==> config.mk <==
export PLATFORM = ihp-sg13g2
export DESIGN_NAME = backtrack_controller
export DESIGN_NICKNAME = d
export VERILOG_FILES = /design/src/rtl/backtrack_controller.sv
export SDC_FILE = /design/constraint.sdc
export NUM_CORES = 1
export LEC_CHECK = 0
export ABC_AREA = 1
export BUFFER_PORTS_ARGS = -buffer_cell sg13g2_buf_2
export CAP_MARGIN = 20
export CORE_MARGIN = 24
export CORE_UTILIZATION = 53
export CTS_BUF_LIST = sg13g2_buf_8
export CTS_CLUSTER_SIZE = 5
export DETAILED_ROUTE_END_ITERATION = 8
export GPL_ROUTABILITY_DRIVEN = 0
export GPL_TIMING_DRIVEN = 1
export PLACE_DENSITY = 0.9
export SLEW_MARGIN = 20
export SYNTH_ARGS = -nofsm -noshare
export SYNTH_HDL_FRONTEND = slang
export SYNTH_SLANG_ARGS = --single-unit
==> constraint.sdc <==
create_clock -name clk -period 1.2 [get_ports clk]
set_input_delay 0.06 -clock clk [delete_from_list [all_inputs] [get_ports clk]]
set_output_delay 0.06 -clock clk [all_outputs]
set_load 0.02 [all_outputs]
==> src/rtl/backtrack_controller.sv <==
// Backtrack controller for a DPLL-style solver.
//
// Sits between the propagation engine, the decision heuristic and an external
// assignment trail. While idle it forwards implications and decisions to the
// trail as push commands. On a conflict it pops forced entries until the most
// recent decision, pops that decision too, then re-pushes the decision's
// variable with the opposite value as a forced assignment. If the trail runs
// empty before a decision is found, the problem is unsatisfiable and the
// controller parks in UNSAT until reset.
//
// Handshake semantics: a transfer on imply_* / decide_* happens on a rising
// edge where valid and ready are both high. Ready is a combinational function
// of the current state and of conflict/imply_valid, never of the matching
// valid. A producer holds valid and its payload stable until the transfer
// completes. The trail applies cmd_assign / cmd_pop on the same edge.
//
// State is exported on dbg_state so that checkers can follow the FSM.

module backtrack_controller #(
    parameter int NUM_VARS = 16,
    localparam int VW = $clog2(NUM_VARS + 1)
) (
    input  logic          clk,
    input  logic          rst,

    // Propagation side
    input  logic          conflict,
    input  logic          imply_valid,
    output logic          imply_ready,
    input  logic [VW-1:0] imply_var,
    input  logic          imply_val,

    // Decision heuristic side
    input  logic          decide_valid,
    output logic          decide_ready,
    input  logic [VW-1:0] decide_var,
    input  logic          decide_val,

    // Trail commands (combinational, sampled by the trail on the next edge)
    output logic          cmd_assign,
    output logic [VW-1:0] assign_var,
    output logic          assign_val,
    output logic          assign_forced,
    output logic          cmd_pop,

    // Combinational view of the trail top
    input  logic [VW-1:0] popped_var,
    input  logic          popped_val,
    input  logic          popped_forced,
    input  logic          stack_empty,

    // Status
    output logic          busy,
    output logic          bt_done,
    output logic          unsat,
    output logic [VW:0]   bt_pop_count,

    // FSM state for observation
    output logic [2:0]    dbg_state
);

    localparam int CW = VW + 1;
    localparam logic [CW-1:0] CNT_MAX = '1;

    typedef enum logic [2:0] {
        S_IDLE  = 3'd0,
        S_POP   = 3'd1,
        S_FLIP  = 3'd2,
        S_DONE  = 3'd3,
        S_UNSAT = 3'd4
    } state_t;

    state_t        state_q, state_d;
    logic [CW-1:0] cnt_q, cnt_d;
    logic [CW-1:0] cnt_inc;
    logic [VW-1:0] lat_var_q, lat_var_d;
    logic          lat_val_q, lat_val_d;
    logic [CW-1:0] bt_cnt_q, bt_cnt_d;
    logic          busy_q, busy_d;
    logic          done_q, done_d;
    logic          unsat_q, unsat_d;

    // Saturating increment of the running pop counter.
    always_comb begin
        cnt_inc = (cnt_q == CNT_MAX) ? cnt_q : cnt_q + 1'b1;
    end

    // Next-state and datapath update for the backtrack sequence.
    always_comb begin
        state_d   = state_q;
        cnt_d     = cnt_q;
        lat_var_d = lat_var_q;
        lat_val_d = lat_val_q;
        bt_cnt_d  = bt_cnt_q;
        case (state_q)
            S_IDLE: begin
                if (conflict) begin
                    state_d = S_POP;
                    cnt_d   = '0;
                end
            end
            S_POP: begin
                if (stack_empty) begin
                    // No decision left to flip: the formula is unsatisfiable.
                    state_d = S_UNSAT;
                end else begin
                    cnt_d = cnt_inc;
                    if (!popped_forced) begin
                        lat_var_d = popped_var;
                        lat_val_d = ~popped_val;
                        state_d   = S_FLIP;
                    end
                end
            end
            S_FLIP: begin
                state_d = S_DONE;
            end
            S_DONE: begin
                bt_cnt_d = cnt_q;
                state_d  = S_IDLE;
            end
            S_UNSAT: begin
                state_d = S_UNSAT;
            end
            default: begin
                state_d = S_IDLE;
            end
        endcase
    end

    // Registered status flags follow the state being entered.
    always_comb begin
        busy_d  = (state_d == S_POP) || (state_d == S_FLIP) || (state_d == S_DONE);
        done_d  = (state_d == S_DONE);
        unsat_d = (state_d == S_UNSAT);
    end

    // Trail commands and ready outputs; all forced low while in reset.
    always_comb begin
        cmd_assign    = 1'b0;
        cmd_pop       = 1'b0;
        assign_var    = '0;
        assign_val    = 1'b0;
        assign_forced = 1'b0;
        imply_ready   = 1'b0;
        decide_ready  = 1'b0;
        if (!rst) begin
            case (state_q)
                S_IDLE: begin
                    // Conflict beats implication, implication beats decision.
                    if (!conflict) begin
                        imply_ready  = 1'b1;
                        decide_ready = ~imply_valid;
                        if (imply_valid) begin
                            cmd_assign    = 1'b1;
                            assign_var    = imply_var;
                            assign_val    = imply_val;
                            assign_forced = 1'b1;
                        end else if (decide_valid) begin
                            cmd_assign    = 1'b1;
                            assign_var    = decide_var;
                            assign_val    = decide_val;
                            assign_forced = 1'b0;
                        end
                    end
                end
                S_POP: begin
                    cmd_pop = ~stack_empty;
                end
                S_FLIP: begin
                    cmd_assign    = 1'b1;
                    assign_var    = lat_var_q;
                    assign_val    = lat_val_q;
                    assign_forced = 1'b1;
                end
                default: begin
                    cmd_pop = 1'b0;
                end
            endcase
        end
    end

    // Single state register for the FSM and its datapath.
    always_ff @(posedge clk) begin
        if (rst) begin
            state_q   <= S_IDLE;
            cnt_q     <= '0;
            lat_var_q <= '0;
            lat_val_q <= 1'b0;
            bt_cnt_q  <= '0;
            busy_q    <= 1'b0;
            done_q    <= 1'b0;
            unsat_q   <= 1'b0;
        end else begin
            state_q   <= state_d;
            cnt_q     <= cnt_d;
            lat_var_q <= lat_var_d;
            lat_val_q <= lat_val_d;
            bt_cnt_q  <= bt_cnt_d;
            busy_q    <= busy_d;
            done_q    <= done_d;
            unsat_q   <= unsat_d;
        end
    end

    assign busy         = busy_q;
    assign bt_done      = done_q;
    assign unsat        = unsat_q;
    assign bt_pop_count = bt_cnt_q;
    assign dbg_state    = state_q;

endmodule

==> ihp-sg13g2_excerpts/config.mk <==
# Some lines of ihp-sg13g2/config.mk
# A value set with ?= is a default, which the design's own settings replace.
export DONT_USE_CELLS += \
sg13g2_lgcp_1 \
sg13g2_sighold \
sg13g2_slgcp_1 \
sg13g2_dfrbp_2
export MIN_ROUTING_LAYER    ?= Metal2
export MAX_ROUTING_LAYER    ?= Metal5
==> ihp-sg13g2_excerpts/tech.lef <==
# Some lines of ihp-sg13g2/lef/sg13g2_tech.lef
LAYER Metal2
  TYPE ROUTING ;
  DIRECTION VERTICAL ;
  PITCH 0.48 ;
  WIDTH 0.20 ;
END Metal2
LAYER Metal3
  TYPE ROUTING ;
  DIRECTION HORIZONTAL ;
  PITCH 0.42 ;
  WIDTH 0.20 ;
END Metal3
LAYER Metal4
  TYPE ROUTING ;
  DIRECTION VERTICAL ;
  PITCH 0.48 ;
  WIDTH 0.20 ;
END Metal4
LAYER Metal5
  TYPE ROUTING ;
  DIRECTION HORIZONTAL ;
  PITCH 0.42 ;
  WIDTH 0.20 ;
END Metal5
# Some lines of ihp-sg13g2/lef/sg13g2_stdcell.lef
SITE CoreSite
  CLASS CORE ;
  SIZE 0.48 BY 3.78 ;
END CoreSite
==> ihp-sg13g2_excerpts/setRC.tcl <==
# Some lines of ihp-sg13g2/setRC.tcl
# kohm/um and pF/um, for estimates until the routed wires are extracted.
set_layer_rc -layer Metal2 -resistance 2.53519E-03 -capacitance 1.69121E-04
set_layer_rc -layer Metal3 -resistance 1.54329E-03 -capacitance 1.82832E-04
set_layer_rc -layer Metal4 -resistance 6.31424E-04 -capacitance 1.66454E-04
set_layer_rc -layer Metal5 -resistance 6.84051E-04 -capacitance 8.57431E-05
set_wire_rc -signal -resistance 2.07259E-03 -capacitance 1.73072E-04
set_wire_rc -clock -resistance 2.48603E-03 -capacitance 1.44812E-04
==> ihp-sg13g2_excerpts/cells.lib <==
/* An excerpt, not the whole library; the values are those that the flow read. It holds, for a
   selection of cell families, the type with the most instances after synthesis of run 1. Some cells
   of the worst setup path after synthesis of run 1 are included. Delay tables are given for some
   arcs of that path, cut to the rows and columns near its slews and loads. Other cells, attributes
   and tables are omitted. */
/* ihp-sg13g2/lib/sg13g2_stdcell_typ_1p20V_25C.lib */
library (sg13g2_stdcell_typ_1p20V_25C) {
  delay_model : table_lookup;
  capacitive_load_unit (1,pf);
  leakage_power_unit : "1pW";
  time_unit : "1ns";
  voltage_unit : "1V";
  nom_temperature : 25;
  nom_voltage : 1.2;
  operating_conditions (sg13g2_stdcell_typ_1p20V_25C) {
    process : 1;
    temperature : 25;
    voltage : 1.2;
  }
  lu_table_template (TIMING_DELAY_7x7ds1) {
    variable_1 : input_net_transition;
    variable_2 : total_output_net_capacitance;
  }
  cell (sg13g2_dfrbpq_1) {
    area : 48.9888;
    cell_leakage_power : 510.516;
    pin (Q) {
      direction : "output";
      function : "IQ";
      timing () {
        related_pin : "CLK";
        timing_sense : non_unate;
        timing_type : rising_edge;
        cell_fall (TIMING_DELAY_7x7ds1) {
          index_1 ("0.0186, 0.0966, 0.174");
          index_2 ("0.0234, 0.039, 0.0648");
          values ( \
            "0.209118, 0.243731, 0.300859", \
            "0.246853, 0.281603, 0.338701", \
            "0.272107, 0.306819, 0.363899" \
          );
        }
      }
    }
    pin (CLK) {
      direction : "input";
      capacitance : 0.00276968;
      rise_capacitance : 0.00296935;
      fall_capacitance : 0.00253673;
    }
    pin (D) {
      direction : "input";
      capacitance : 0.00141962;
      rise_capacitance : 0.00140953;
      fall_capacitance : 0.00142972;
    }
    pin (RESET_B) {
      direction : "input";
      capacitance : 0.00508666;
      rise_capacitance : 0.00509659;
      fall_capacitance : 0.00507838;
    }
    ff (IQ,IQN) {
      clear : "RESET_B'";
      clocked_on : "CLK";
      next_state : "D";
    }
  }
  cell (sg13g2_inv_1) {
    area : 5.4432;
    cell_leakage_power : 63.0032;
    pin (Y) {
      direction : "output";
      function : "!(A)";
      timing () {
        related_pin : "A";
        timing_sense : negative_unate;
        timing_type : combinational;
        cell_fall (TIMING_DELAY_7x7ds1) {
          index_1 ("0.0966, 0.174, 0.3294, 0.6408");
          index_2 ("0.001, 0.0234, 0.039");
          values ( \
            "0.0396842, 0.11785, 0.155482", \
            "0.0504068, 0.151895, 0.196172", \
            "0.0639681, 0.20284, 0.259958", \
            "0.0825663, 0.278092, 0.355484" \
          );
        }
      }
    }
    pin (A) {
      direction : "input";
      capacitance : 0.00286745;
      rise_capacitance : 0.0029192;
      fall_capacitance : 0.00281571;
    }
  }
  cell (sg13g2_nand2_1) {
    area : 7.2576;
    cell_leakage_power : 81.2456;
    pin (Y) {
      direction : "output";
      function : "!(A*B)";
      timing () {
        related_pin : "A";
        timing_sense : negative_unate;
        timing_type : combinational;
        cell_fall (TIMING_DELAY_7x7ds1) {
          index_1 ("0.0186, 0.0966, 0.174");
          index_2 ("0.001, 0.0234");
          values ( \
            "0.0301493, 0.124142", \
            "0.0529312, 0.165599", \
            "0.0657727, 0.201198" \
          );
        }
      }
      timing () {
        related_pin : "B";
        timing_sense : negative_unate;
        timing_type : combinational;
        cell_rise (TIMING_DELAY_7x7ds1) {
          index_1 ("0.0186, 0.0966, 0.174");
          index_2 ("0.001, 0.0234, 0.039");
          values ( \
            "0.0264791, 0.090237, 0.133536", \
            "0.0522366, 0.133473, 0.178013", \
            "0.0659379, 0.1681, 0.217453" \
          );
        }
      }
    }
    pin (A) {
      direction : "input";
      capacitance : 0.00288593;
      rise_capacitance : 0.00292764;
      fall_capacitance : 0.00284422;
    }
    pin (B) {
      direction : "input";
      capacitance : 0.00297812;
      rise_capacitance : 0.00309603;
      fall_capacitance : 0.0028602;
    }
  }
  cell (sg13g2_nor2_2) {
    area : 10.8864;
    pin (Y) {
      direction : "output";
      function : "!(A+B)";
      timing () {
        related_pin : "B";
        timing_sense : negative_unate;
        timing_type : combinational;
        cell_rise (TIMING_DELAY_7x7ds1) {
          index_1 ("0.0186, 0.0966");
          index_2 ("0.001, 0.0234");
          values ( \
            "0.0310609, 0.0993172", \
            "0.0515849, 0.133242" \
          );
        }
      }
    }
    pin (A) {
      direction : "input";
      capacitance : 0.00580332;
      rise_capacitance : 0.0057576;
      fall_capacitance : 0.00584904;
    }
    pin (B) {
      direction : "input";
      capacitance : 0.00560432;
      rise_capacitance : 0.00575112;
      fall_capacitance : 0.00545751;
    }
  }
  cell (sg13g2_nor3_2) {
    area : 16.3296;
    pin (Y) {
      direction : "output";
      function : "!(A+B+C)";
      timing () {
        related_pin : "B";
        timing_sense : negative_unate;
        timing_type : combinational;
        cell_rise (TIMING_DELAY_7x7ds1) {
          index_1 ("0.0186, 0.0966, 0.174, 0.3294");
          index_2 ("0.001, 0.0468");
          values ( \
            "0.0646975, 0.269395", \
            "0.0892436, 0.298488", \
            "0.103805, 0.324675", \
            "0.121817, 0.374676" \
          );
        }
      }
      timing () {
        related_pin : "C";
        timing_sense : negative_unate;
        timing_type : combinational;
        cell_rise (TIMING_DELAY_7x7ds1) {
          index_1 ("0.0186, 0.0966");
          index_2 ("0.001, 0.0468");
          values ( \
            "0.0462979, 0.253526", \
            "0.0695274, 0.282839" \
          );
        }
      }
    }
    pin (A) {
      direction : "input";
      capacitance : 0.00575969;
      rise_capacitance : 0.00569391;
      fall_capacitance : 0.00582547;
    }
    pin (B) {
      direction : "input";
      capacitance : 0.0057518;
      rise_capacitance : 0.00575015;
      fall_capacitance : 0.00575344;
    }
    pin (C) {
      direction : "input";
      capacitance : 0.00557185;
      rise_capacitance : 0.00574315;
      fall_capacitance : 0.00540054;
    }
  }
}
Cells and area after synthesis of run 1, for the excerpt's cell types

Cells by type:

| library cell     | number | total area (µm²) |
|---|---|---|
| nand2_1          | 38     | 275.8 |
| inv_1            | 24     | 130.6 |
| dfrbpq_1         | 23     | 1126.7 |
| nor3_2           | 3      | 49.0 |
| nor2_2           | 3      | 32.7 |
| other types (17) | 86     | 778.4 |
| total            | 177    | 2393.2 |

Slew, load and delay along the worst setup path after synthesis of run 1

No wires, ideal clock.

Path type: register -> output
Clock arrival at the launching flip-flop: 0.0000 ns

Arc by arc:

| library cell | arc    | edge in and out | input slew (ns) | fanout | load (pF) | arc delay (ns) |
|---|---|---|---|---|---|---|
| dfrbpq_1     | CLK->Q | rise->fall      | 0.0000          | 7      | 0.0424    | 0.2422 |
| nor3_2       | B->Y   | fall->rise      | 0.1352          | 4      | 0.0116    | 0.1464 |
| inv_1        | A->Y   | rise->fall      | 0.1213          | 1      | 0.0054    | 0.0599 |
| nor3_2       | C->Y   | fall->rise      | 0.0416          | 3      | 0.0258    | 0.1666 |
| inv_1        | A->Y   | rise->fall      | 0.1962          | 2      | 0.0083    | 0.0872 |
| nor2_2       | B->Y   | fall->rise      | 0.0630          | 5      | 0.0146    | 0.0889 |
| nand2_1      | A->Y   | rise->fall      | 0.0836          | 1      | 0.0029    | 0.0582 |
| nand2_1      | B->Y   | fall->rise      | 0.0412          | 1      | 0.0200    | 0.0923 |

Arrival time: 0.9418 ns
Data required time: 1.1400 ns
Slack: 0.1982 ns

==> results of run 1 <==
==> layout make-up <==
class                   instances  area, µm²
fillers                       216       1100
clock buffers                   5        118
flip-flops and latches         23       1130
clock inverters                 1       5.44
multi-input cells             122       1060
inverters                      25        140
repair buffers                 63        568
tie cells                      23        167
==> flip-flops by register name, indices dropped and copies added, names as in the netlist <==
signal,count
bt_pop_count,6
cnt_q,6
lat_var_q,5
dbg_state,2
bt_done,1
busy,1
lat_val_q,1
unsat,1
==> layer usage <==
layer   up-vias  part of all wire  global-route usage
Metal5        -           0.00057                   0
Metal4        2             0.020                   0
Metal3       20              0.40              0.0810
Metal2      557              0.57               0.150
Metal1      725                 -                   -
==> worst min path at each step <==
stage,startpoint,to,depth (start not counted)
CTS,popped_val,lat_val_q,2
detailed placement,popped_val,lat_val_q,2
global placement,popped_val,lat_val_q,2
global route,popped_val,lat_val_q,2
finish,popped_val,lat_val_q,2
floorplan,popped_val,lat_val_q,1
==> cell families (layout without fill, tap and decap cells) <==
kind of cell,Yosys count,count (layout),synth area share
xor gates and xnor gates,1,1,0.00607
and+or+nand+nor,90,90,0.313
other,1,23,0.00303
DFF,23,23,0.471
buffers and inverters,31,94,0.0879
AOI/OAI and AO/OA,31,31,0.119
==> where the power goes <==
| part | total (mW) | switching, mW | internal [mW] |
|---|---|---|---|
| clock network | 0.495 | 0.186 | 0.309 |
| registers | 1.08 | 0.0127 | 1.07 |
| logic | 0.200 | 0.119 | 0.0809 |
| total | 1.78 | 0.318 | 1.46 |
==> critical path, stage by stage (launching register included) <==
cell and delay, ns:
dfrbpq_2 0.20, nor3_2 0.14, inv_1 0.07, nor3_2 0.14, inv_2 0.06, nor2_2 0.11
inv_1 0.07, nand3_1 0.04, buf_2 0.11
==> placed cells by master (no fill, tap or decap), drive strengths merged <==
master	netlist	routed
buf	6	68
nand2	41	41
inv	25	26
tiehi	1	23
nor2	23	23
dfrbpq	23	23
a21oi	17	17
o21ai	13	13
nand3	9	9
nor2b	8	8
nor3	5	5
nand4	3	3
nand2b	1	1
xnor2	1	1
a21o	1	1
==> per-stage QoR <==
step | utilization | power, mW | setup TNS (ns) | cell area, µm² | cells
floorplan | - | 1.20 | 0 | 2550 | 199
global placement | 0.697 | 1.27 | 0 | 2990 | 249
detailed placement | 0.697 | 1.28 | 0 | 2990 | 249
CTS | 0.731 | 1.78 | 0 | 3140 | 257
global route | 0.743 | 1.84 | -0.0302 | 3190 | 262
finish | 0.743 | 1.78 | 0 | 3190 | 262
==> timing repair <==
action                     CTS  global route
setup endpoints to repair    2             8
pin swaps                    1             4
setup buffers                2             5
gates cloned                 0             0
gates resized for setup      0             5
==> impl_metrics.toml, run 1 <==
[setup_path]
crit_end = "cmd_assign"
r2r_slack_ns = 0.14
r2r_start = "unsat"
criticalPathCategory = "register to primary output"
crit_start = "unsat"
worstPathArrival_ns = 1.09
startpoint_type = "register"
cp-end-kind = "primary output"
worstPathMaxFanout = 5
r2r_end = "lat_var_q[0]"
reg2reg_depth = 7
required_ns = 1.14

[power_and_ir_drop]
peakVddDrop_mv = 4.68
pwr_density_cell_nw_per_um2 = 558
leakage_nw = 84.9

[logic_synthesis]
ys.flop_type = "dfrbpq_1"
netlist_instances = 177
ys.warnings.count = 1
synthesis.area_um2 = 2390
postSynthAreaPerCell_um2 = 13.5
synth_top_cell_area_share = 0.471
synth_common_cells = "38 x nand2_1, 24 x inv_1, 23 x dfrbpq_1, 20 x nor2_1, 17 x a21oi_1"
yosys.area.top_type = "dfrbpq_1"
synth_seq_cells = 23
netlist_top_cells_area = "dfrbpq_1 47%, nand2_1 12%, a21oi_1 6.4%, nor2_1 6.1%, inv_1 5.5%"
yosys.cell_types.count = 22
yosysMostFrequentCell = "nand2_1"
ys_seq_area_frac = 0.471

[floorplan]
dieArea_um2 = 13300
ios = 48
num_rows = 17
chipWidth_um = 115
tapCellCount = 0
die_h_um = 115
start_util = 0.558
coreArea_um2 = 4290

[detailed_routing]
wl_metal3_mm = 2.12
totalWireLength_mm = 5.25
wl_per_cell_um = 20.0
metal4_length_um = 103
vias_per_cell = 4.98
drt_iter0_drc = 57
drc_errors = 0
first_pass_iters = 4
ant_nets = 0
num_vias = 1304
wl_metal2_mm = 3.01

[timing]
maxSlewHeadroom = 0.929
slew_violations = 0
fin_crit_sh = 0.954
drv_fanout = 0
fmax_ghz = 0.873
hold_violations = 0
period_needed_ns = 1.15
setup_viol = 0
holdWs_ns = 0.0503
fin_skew_ns = 0.00281
worst_pin_slew_ns = 0.177
setup_ws_ns = 0.0549

[hold_path]
hp-class = "input pin to register"

[clocking]
cts_made_buffers = 5
clockRootBuffer = "buf_8"
ctsHoldBuffers = 0
cts.path.max_buffers = 2
cts.htree.levels = 2
cts_tree = "done"
insertion_delay_ns = 0.14
clock-sinks = 23
clkTransAtPathRegs_ns = 0.03

[global_route]
grt_usage = 0.0555
grt_max_degree = 9
grt_pass1_vias = 1274
grt_first_pass_wirelength_mm = 7.79
overflow = 0
antenna_found_initial = 0

[outcome]
status = "completed"

[cells_and_area]
diodes = 0
syn_to_final_growth_pct = 33.1
drive_gt1_frac = 0.267
nNetsFinal = 288

[placed_design]
dp_slack_ns = 0.155
portBuffers = 47
dpl.hpwl_mm = 4.14

[run]
max_cap_violations = 0
Note: power is estimated with default switching activity, not from simulation.
==> run 2: changes to the inputs <==
==> constraint.sdc (replaced) <==
create_clock -name clk -period 1.3 [get_ports clk]
set_input_delay 0.065 -clock clk [delete_from_list [all_inputs] [get_ports clk]]
set_output_delay 0.065 -clock clk [all_outputs]
set_load 0.02 [all_outputs]
==> run 2 against run 1 <==
First-iteration DRC count up 56%. Clock skew down 0.00067 ns. Via count down 4.3%. Die area unchanged. Critical path depth unchanged. Sequential cell count unchanged. Clock power down 6.5%. Worst hold slack better by 0.0049 ns. Largest power group unchanged. Setup slack better by 0.078 ns. Sequential share of layout area up 0.83 points. Global-route usage unchanged.
==> impl_metrics.toml, run 2 (synthesis results as in run 1) <==
[placed_design]
post-place-cells = 247
dpl_cell_area_um2 = 2960
dp_slack_ns = 0.208
dpl.hpwl_mm = 4.24
portBuffers = 47

[power_and_ir_drop]
leakage_nw = 89.1
peakVddDrop_mv = 5.97
pwr_density_cell_nw_per_um2 = 526
total_power_mw = 1.63

[detailed_routing]
num_vias = 1248
vias_per_cell = 4.89
drc_errors = 0
first_pass_iters = 4
wl_per_cell_um = 19.7
drt_iter0_drc = 89
ant_nets = 0
totalWireLength_mm = 5.02

[outcome]
status = "completed"

[clocking]
cts.path.max_buffers = 2
insertion_delay_ns = 0.14
clkTransAtPathRegs_ns = 0.03
cts_made_buffers = 5
clockRootBuffer = "buf_8"
clock-sinks = 23
cts_tree = "done"
ctsHoldBuffers = 0
cts.htree.levels = 2

[setup_path]
required_ns = 1.24
critPathMaxStageDelay_ns = 0.21
startpoint_type = "register"
worstPathArrival_ns = 1.10
path_cells = "nor3_2 > inv_1 > nor3_2 > inv_1 > nor2_2 > inv_1 > nand3_1 > buf_2"
worstPathMaxFanout = 5
cp-end-kind = "primary output"
cp_slowest_cell = "dfrbpq_1"
cp_common_cell = "inv_1"
criticalPathCategory = "register to primary output"

[cells_and_area]
final_cell_mix = "48 x buf_2, 38 x nand2_1, 25 x inv_1, 23 x tiehi, 21 x dfrbpq_1"
final-instance-count-excl-fill = 255
design_area_um2 = 3110
drive_gt1_frac = 0.259
nNetsFinal = 281
diodes = 0
syn_to_final_growth_pct = 29.9
final_common_cell = "buf_2"
fin_util = 0.725

[timing]
fmax_ghz = 0.857
period_needed_ns = 1.17
setup_viol = 0
fin_crit_sh = 0.898
fin_tns_setup_ns = 0
slew_violations = 0
drv_fanout = 0
worst_pin_slew_ns = 0.175
fin_skew_ns = 0.00214
setup_ws_ns = 0.133
hold_violations = 0
holdWs_ns = 0.0552
maxSlewHeadroom = 0.930
rsz0062_at_grt = "no"

[floorplan]
chipWidth_um = 115
ios = 48
die_h_um = 115
dieArea_um2 = 13300
num_rows = 17
start_util = 0.558
coreArea_um2 = 4290
tapCellCount = 0

[hold_path]
hp-class = "input pin to register"

[global_route]
antenna_found_initial = 0
grt_first_pass_wirelength_mm = 7.76
grt_max_degree = 9
overflow = 0
grt_usage = 0.0555
grt_pass1_vias = 1276

[run]
max_cap_violations = 0
==> run 2: cell types whose count changed in the layout (fill, tap and decap cells not counted), sizes merged <==
cell	before	now
buf	68	61
==> run 2: critical path: cells and delay by family (launching register included) <==
family	cells	cell delay [ns]
and+or+nand+nor	4	0.43
buffers and inverters	4	0.32
DFF	1	0.21
==> run 2: layout make-up <==
cell class,instances,area [µm²]
tie,23,167
clock buffer,5,118
inverter,25,138
multi-input combinational,122,1060
sequential,23,1130
timing repair buffer,56,494
clock inverter,1,5.44
fill,217,1180
==> run 2: what timing repair did <==
item,4_1_cts,5_1_grt
setup buffers,0,2
hold endpoints to repair,0,0
setup endpoints to repair,0,8
resized for setup,0,3
==> run 2: where the power goes <==
group / switching, mW / total, mW / internal [mW]
registers: 0.0118 / 0.998 / 0.987
clock network: 0.177 / 0.463 / 0.286
logic: 0.105 / 0.173 / 0.0678
total: 0.294 / 1.63 / 1.34
==> run 2: routing by layer <==
metal,up-vias,track usage,wire (µm)
Metal1,709,-,-
Metal2,526,0.149,2870
Metal3,13,0.0816,2110
Metal4,0,0,34
Metal5,-,0,0
==> run 2: path summary, 6_finish.rpt <==
| path | start | endpoint | slack [ns] | depth (start not counted) |
|---|---|---|---|---|
| setup reg to reg | dbg_state[1] | lat_var_q[1] | 0.25 | 6 |
| hold / removal | popped_val | lat_val_q | 0.06 | 2 |
| hold reg to reg | cnt_q[3] | cnt_q[3] | 0.30 | 2 |
| setup / recovery | dbg_state[1] | cmd_assign | 0.13 | 8 |
==> run 3: changes to the inputs <==
--- a/config.mk
+++ b/config.mk
@@ -16,6 +16,7 @@
 export GPL_ROUTABILITY_DRIVEN = 0
 export GPL_TIMING_DRIVEN = 1
 export PLACE_DENSITY = 0.9
+export RECOVER_POWER = 50
 export SLEW_MARGIN = 20
 export SYNTH_ARGS = -nofsm -noshare
 export SYNTH_HDL_FRONTEND = slang
==> run 3 against run 2 <==
Via count is 1.1% higher. Die area is the same. Largest cell class unchanged. Critical path depth unchanged. Critical path type unchanged. Sequential cell count is the same. Sequential share of layout area rose by 0.32 points. Highest routed layer unchanged. Clock skew barely moved. Sequential power barely moved. Largest power group unchanged.
==> impl_metrics.toml, run 3 (synthesis results as in run 1) <==
[setup_path]
cp_top_family = "simple AND/OR/NAND/NOR gates"
worstPathMaxFanout = 6
cp-end-kind = "primary output"
crit_start = "dbg_state[0]"
path_cells = "nor3_2 > inv_1 > nor3_2 > inv_1 > nor2_2 > inv_1 > nand3_1 > buf_2"
crit_buf_inv = 4
required_ns = 1.24
r2r_start = "unsat"
criticalPathCategory = "register to primary output"
worstPathArrival_ns = 1.10
r2r_slack_ns = 0.20
startpoint_type = "register"
critPathMaxStageDelay_ns = 0.21
reg2reg_depth = 8
cp_slowest_cell = "dfrbpq_2"
cp_common_cell = "inv_1"
r2r_end = "cnt_q[2]"
cp_num_cells = 8
crit_end = "cmd_assign"

[clocking]
cts_tree = "done"
clockRootBuffer = "buf_8"
cts_made_buffers = 5
clkTransAtPathRegs_ns = 0.03
cts.path.max_buffers = 2
clock-sinks = 23
cts.htree.levels = 2
insertion_delay_ns = 0.14
ctsHoldBuffers = 0

[timing]
fin_skew_ns = 0.00211
fmax_ghz = 0.861
fin_crit_sh = 0.893
rsz0062_at_grt = "no"
fin_tns_setup_ns = 0
setup_ws_ns = 0.139
slew_violations = 0
period_needed_ns = 1.16
setup_viol = 0
hold_violations = 0
worst_pin_slew_ns = 0.174
maxSlewHeadroom = 0.931
drv_fanout = 0

[detailed_routing]
wl_metal3_mm = 2.13
drt_iter0_drc = 81
wl_per_cell_um = 19.7
wl_metal2_mm = 2.88
ant_nets = 0
totalWireLength_mm = 5.04
metal4_length_um = 32
drc_errors = 0
vias_per_cell = 4.95
first_pass_iters = 4
num_vias = 1262

[global_route]
antenna_found_initial = 0
grt_pass1_vias = 1276
grt_first_pass_wirelength_mm = 7.76
overflow = 0
grt_max_degree = 9
grt_usage = 0.0555

[placed_design]
dpl_cell_area_um2 = 2960
dpl.hpwl_mm = 4.24
portBuffers = 47
dp_slack_ns = 0.208

[power_and_ir_drop]
pwr-share-comb = 0.104
p_int_mw = 1.34
pwr-share-seq = 0.611
pwr_density_cell_nw_per_um2 = 530
clock_power_share = 0.284
swShare = 0.181
peakVddDrop_mv = 5.97
p_sw_mw = 0.295
leakage_nw = 89.4

[cells_and_area]
fin_util = 0.719
final_cell_mix = "38 x nand2_1, 35 x buf_2, 25 x inv_1, 23 x tiehi"
fill_cells = 220
final_common_cell = "nand2_1"
nNetsFinal = 281
drive_gt1_frac = 0.204
design_area_um2 = 3080
syn_to_final_growth_pct = 28.7
diodes = 0

[floorplan]
num_rows = 17
start_util = 0.558
ios = 48
tapCellCount = 0
chipWidth_um = 115
die_h_um = 115
dieArea_um2 = 13300
coreArea_um2 = 4290

[run]
max_cap_violations = 0

[outcome]
status = "completed"

[hold_path]
hp-class = "input pin to register"
[run 3: changes by cell type in the layout (fill, tap and decap cells not counted)]
cell    change
buf_1      +13
buf_2      -13
nor2_1      +1
nor2_2      -1
[run 3: cell type report]
class                           instances  area (µm²)  area share
Multi-Input combinational cell        122        1050       0.342
Clock inverter                          1        5.44     0.00177
Timing Repair Buffer                   56         470       0.153
Inverter                               25         138      0.0448
Clock buffer                            5         118      0.0383
Sequential cell                        23        1130       0.367
Tie cell                               23         167      0.0542
[run 3: how the worst min path moves through the flow]
stage	startpoint	to	slack (ns)	depth (start not counted)
6_report	popped_val	lat_val_q	0.06	2
2_1_floorplan	popped_val	lat_val_q	0.14	1
5_1_grt	popped_val	lat_val_q	0.05	2
3_5_place_dp	popped_val	lat_val_q	0.21	2
4_1_cts	popped_val	lat_val_q	0.05	2
3_3_place_gp	popped_val	lat_val_q	0.20	2
[run 3: timing repair]
item | in CTS | in global routing
endpoints found under the hold margin | 0 | 0
resized for setup | 0 | 3
setup endpoints to repair | 0 | 8
setup buffers | 0 | 2
[run 3: stage by stage]
stage          instances  total power [mW]  hold WS, ns
3_5_place_dp         247              1.18        0.205
4_1_cts              253              1.64       0.0509
5_1_grt              255              1.69       0.0478
6_report             255              1.63       0.0552
2_1_floorplan        199              1.11        0.137
3_3_place_gp         247              1.17        0.202
[run 3: per-layer routing]
metal / GRT usage / vias to the layer above / share of wire
Metal3: 0.0816 / 13 / 0.42
Metal5: 0 / - / 0
Metal1: - / 709 / -
Metal2: 0.149 / 540 / 0.57
Metal4: 0 / 0 / 0.0064
[run 3: power by group through the flow]
stage          clock (mW)  sequential, mW  combinational, mW
6_report            0.464           0.998              0.171
3_5_place_dp            0            1.01              0.171
5_1_grt             0.503            1.00              0.193
2_1_floorplan           0            1.01             0.0991
3_3_place_gp            0            1.00              0.169
4_1_cts             0.474           0.997              0.172
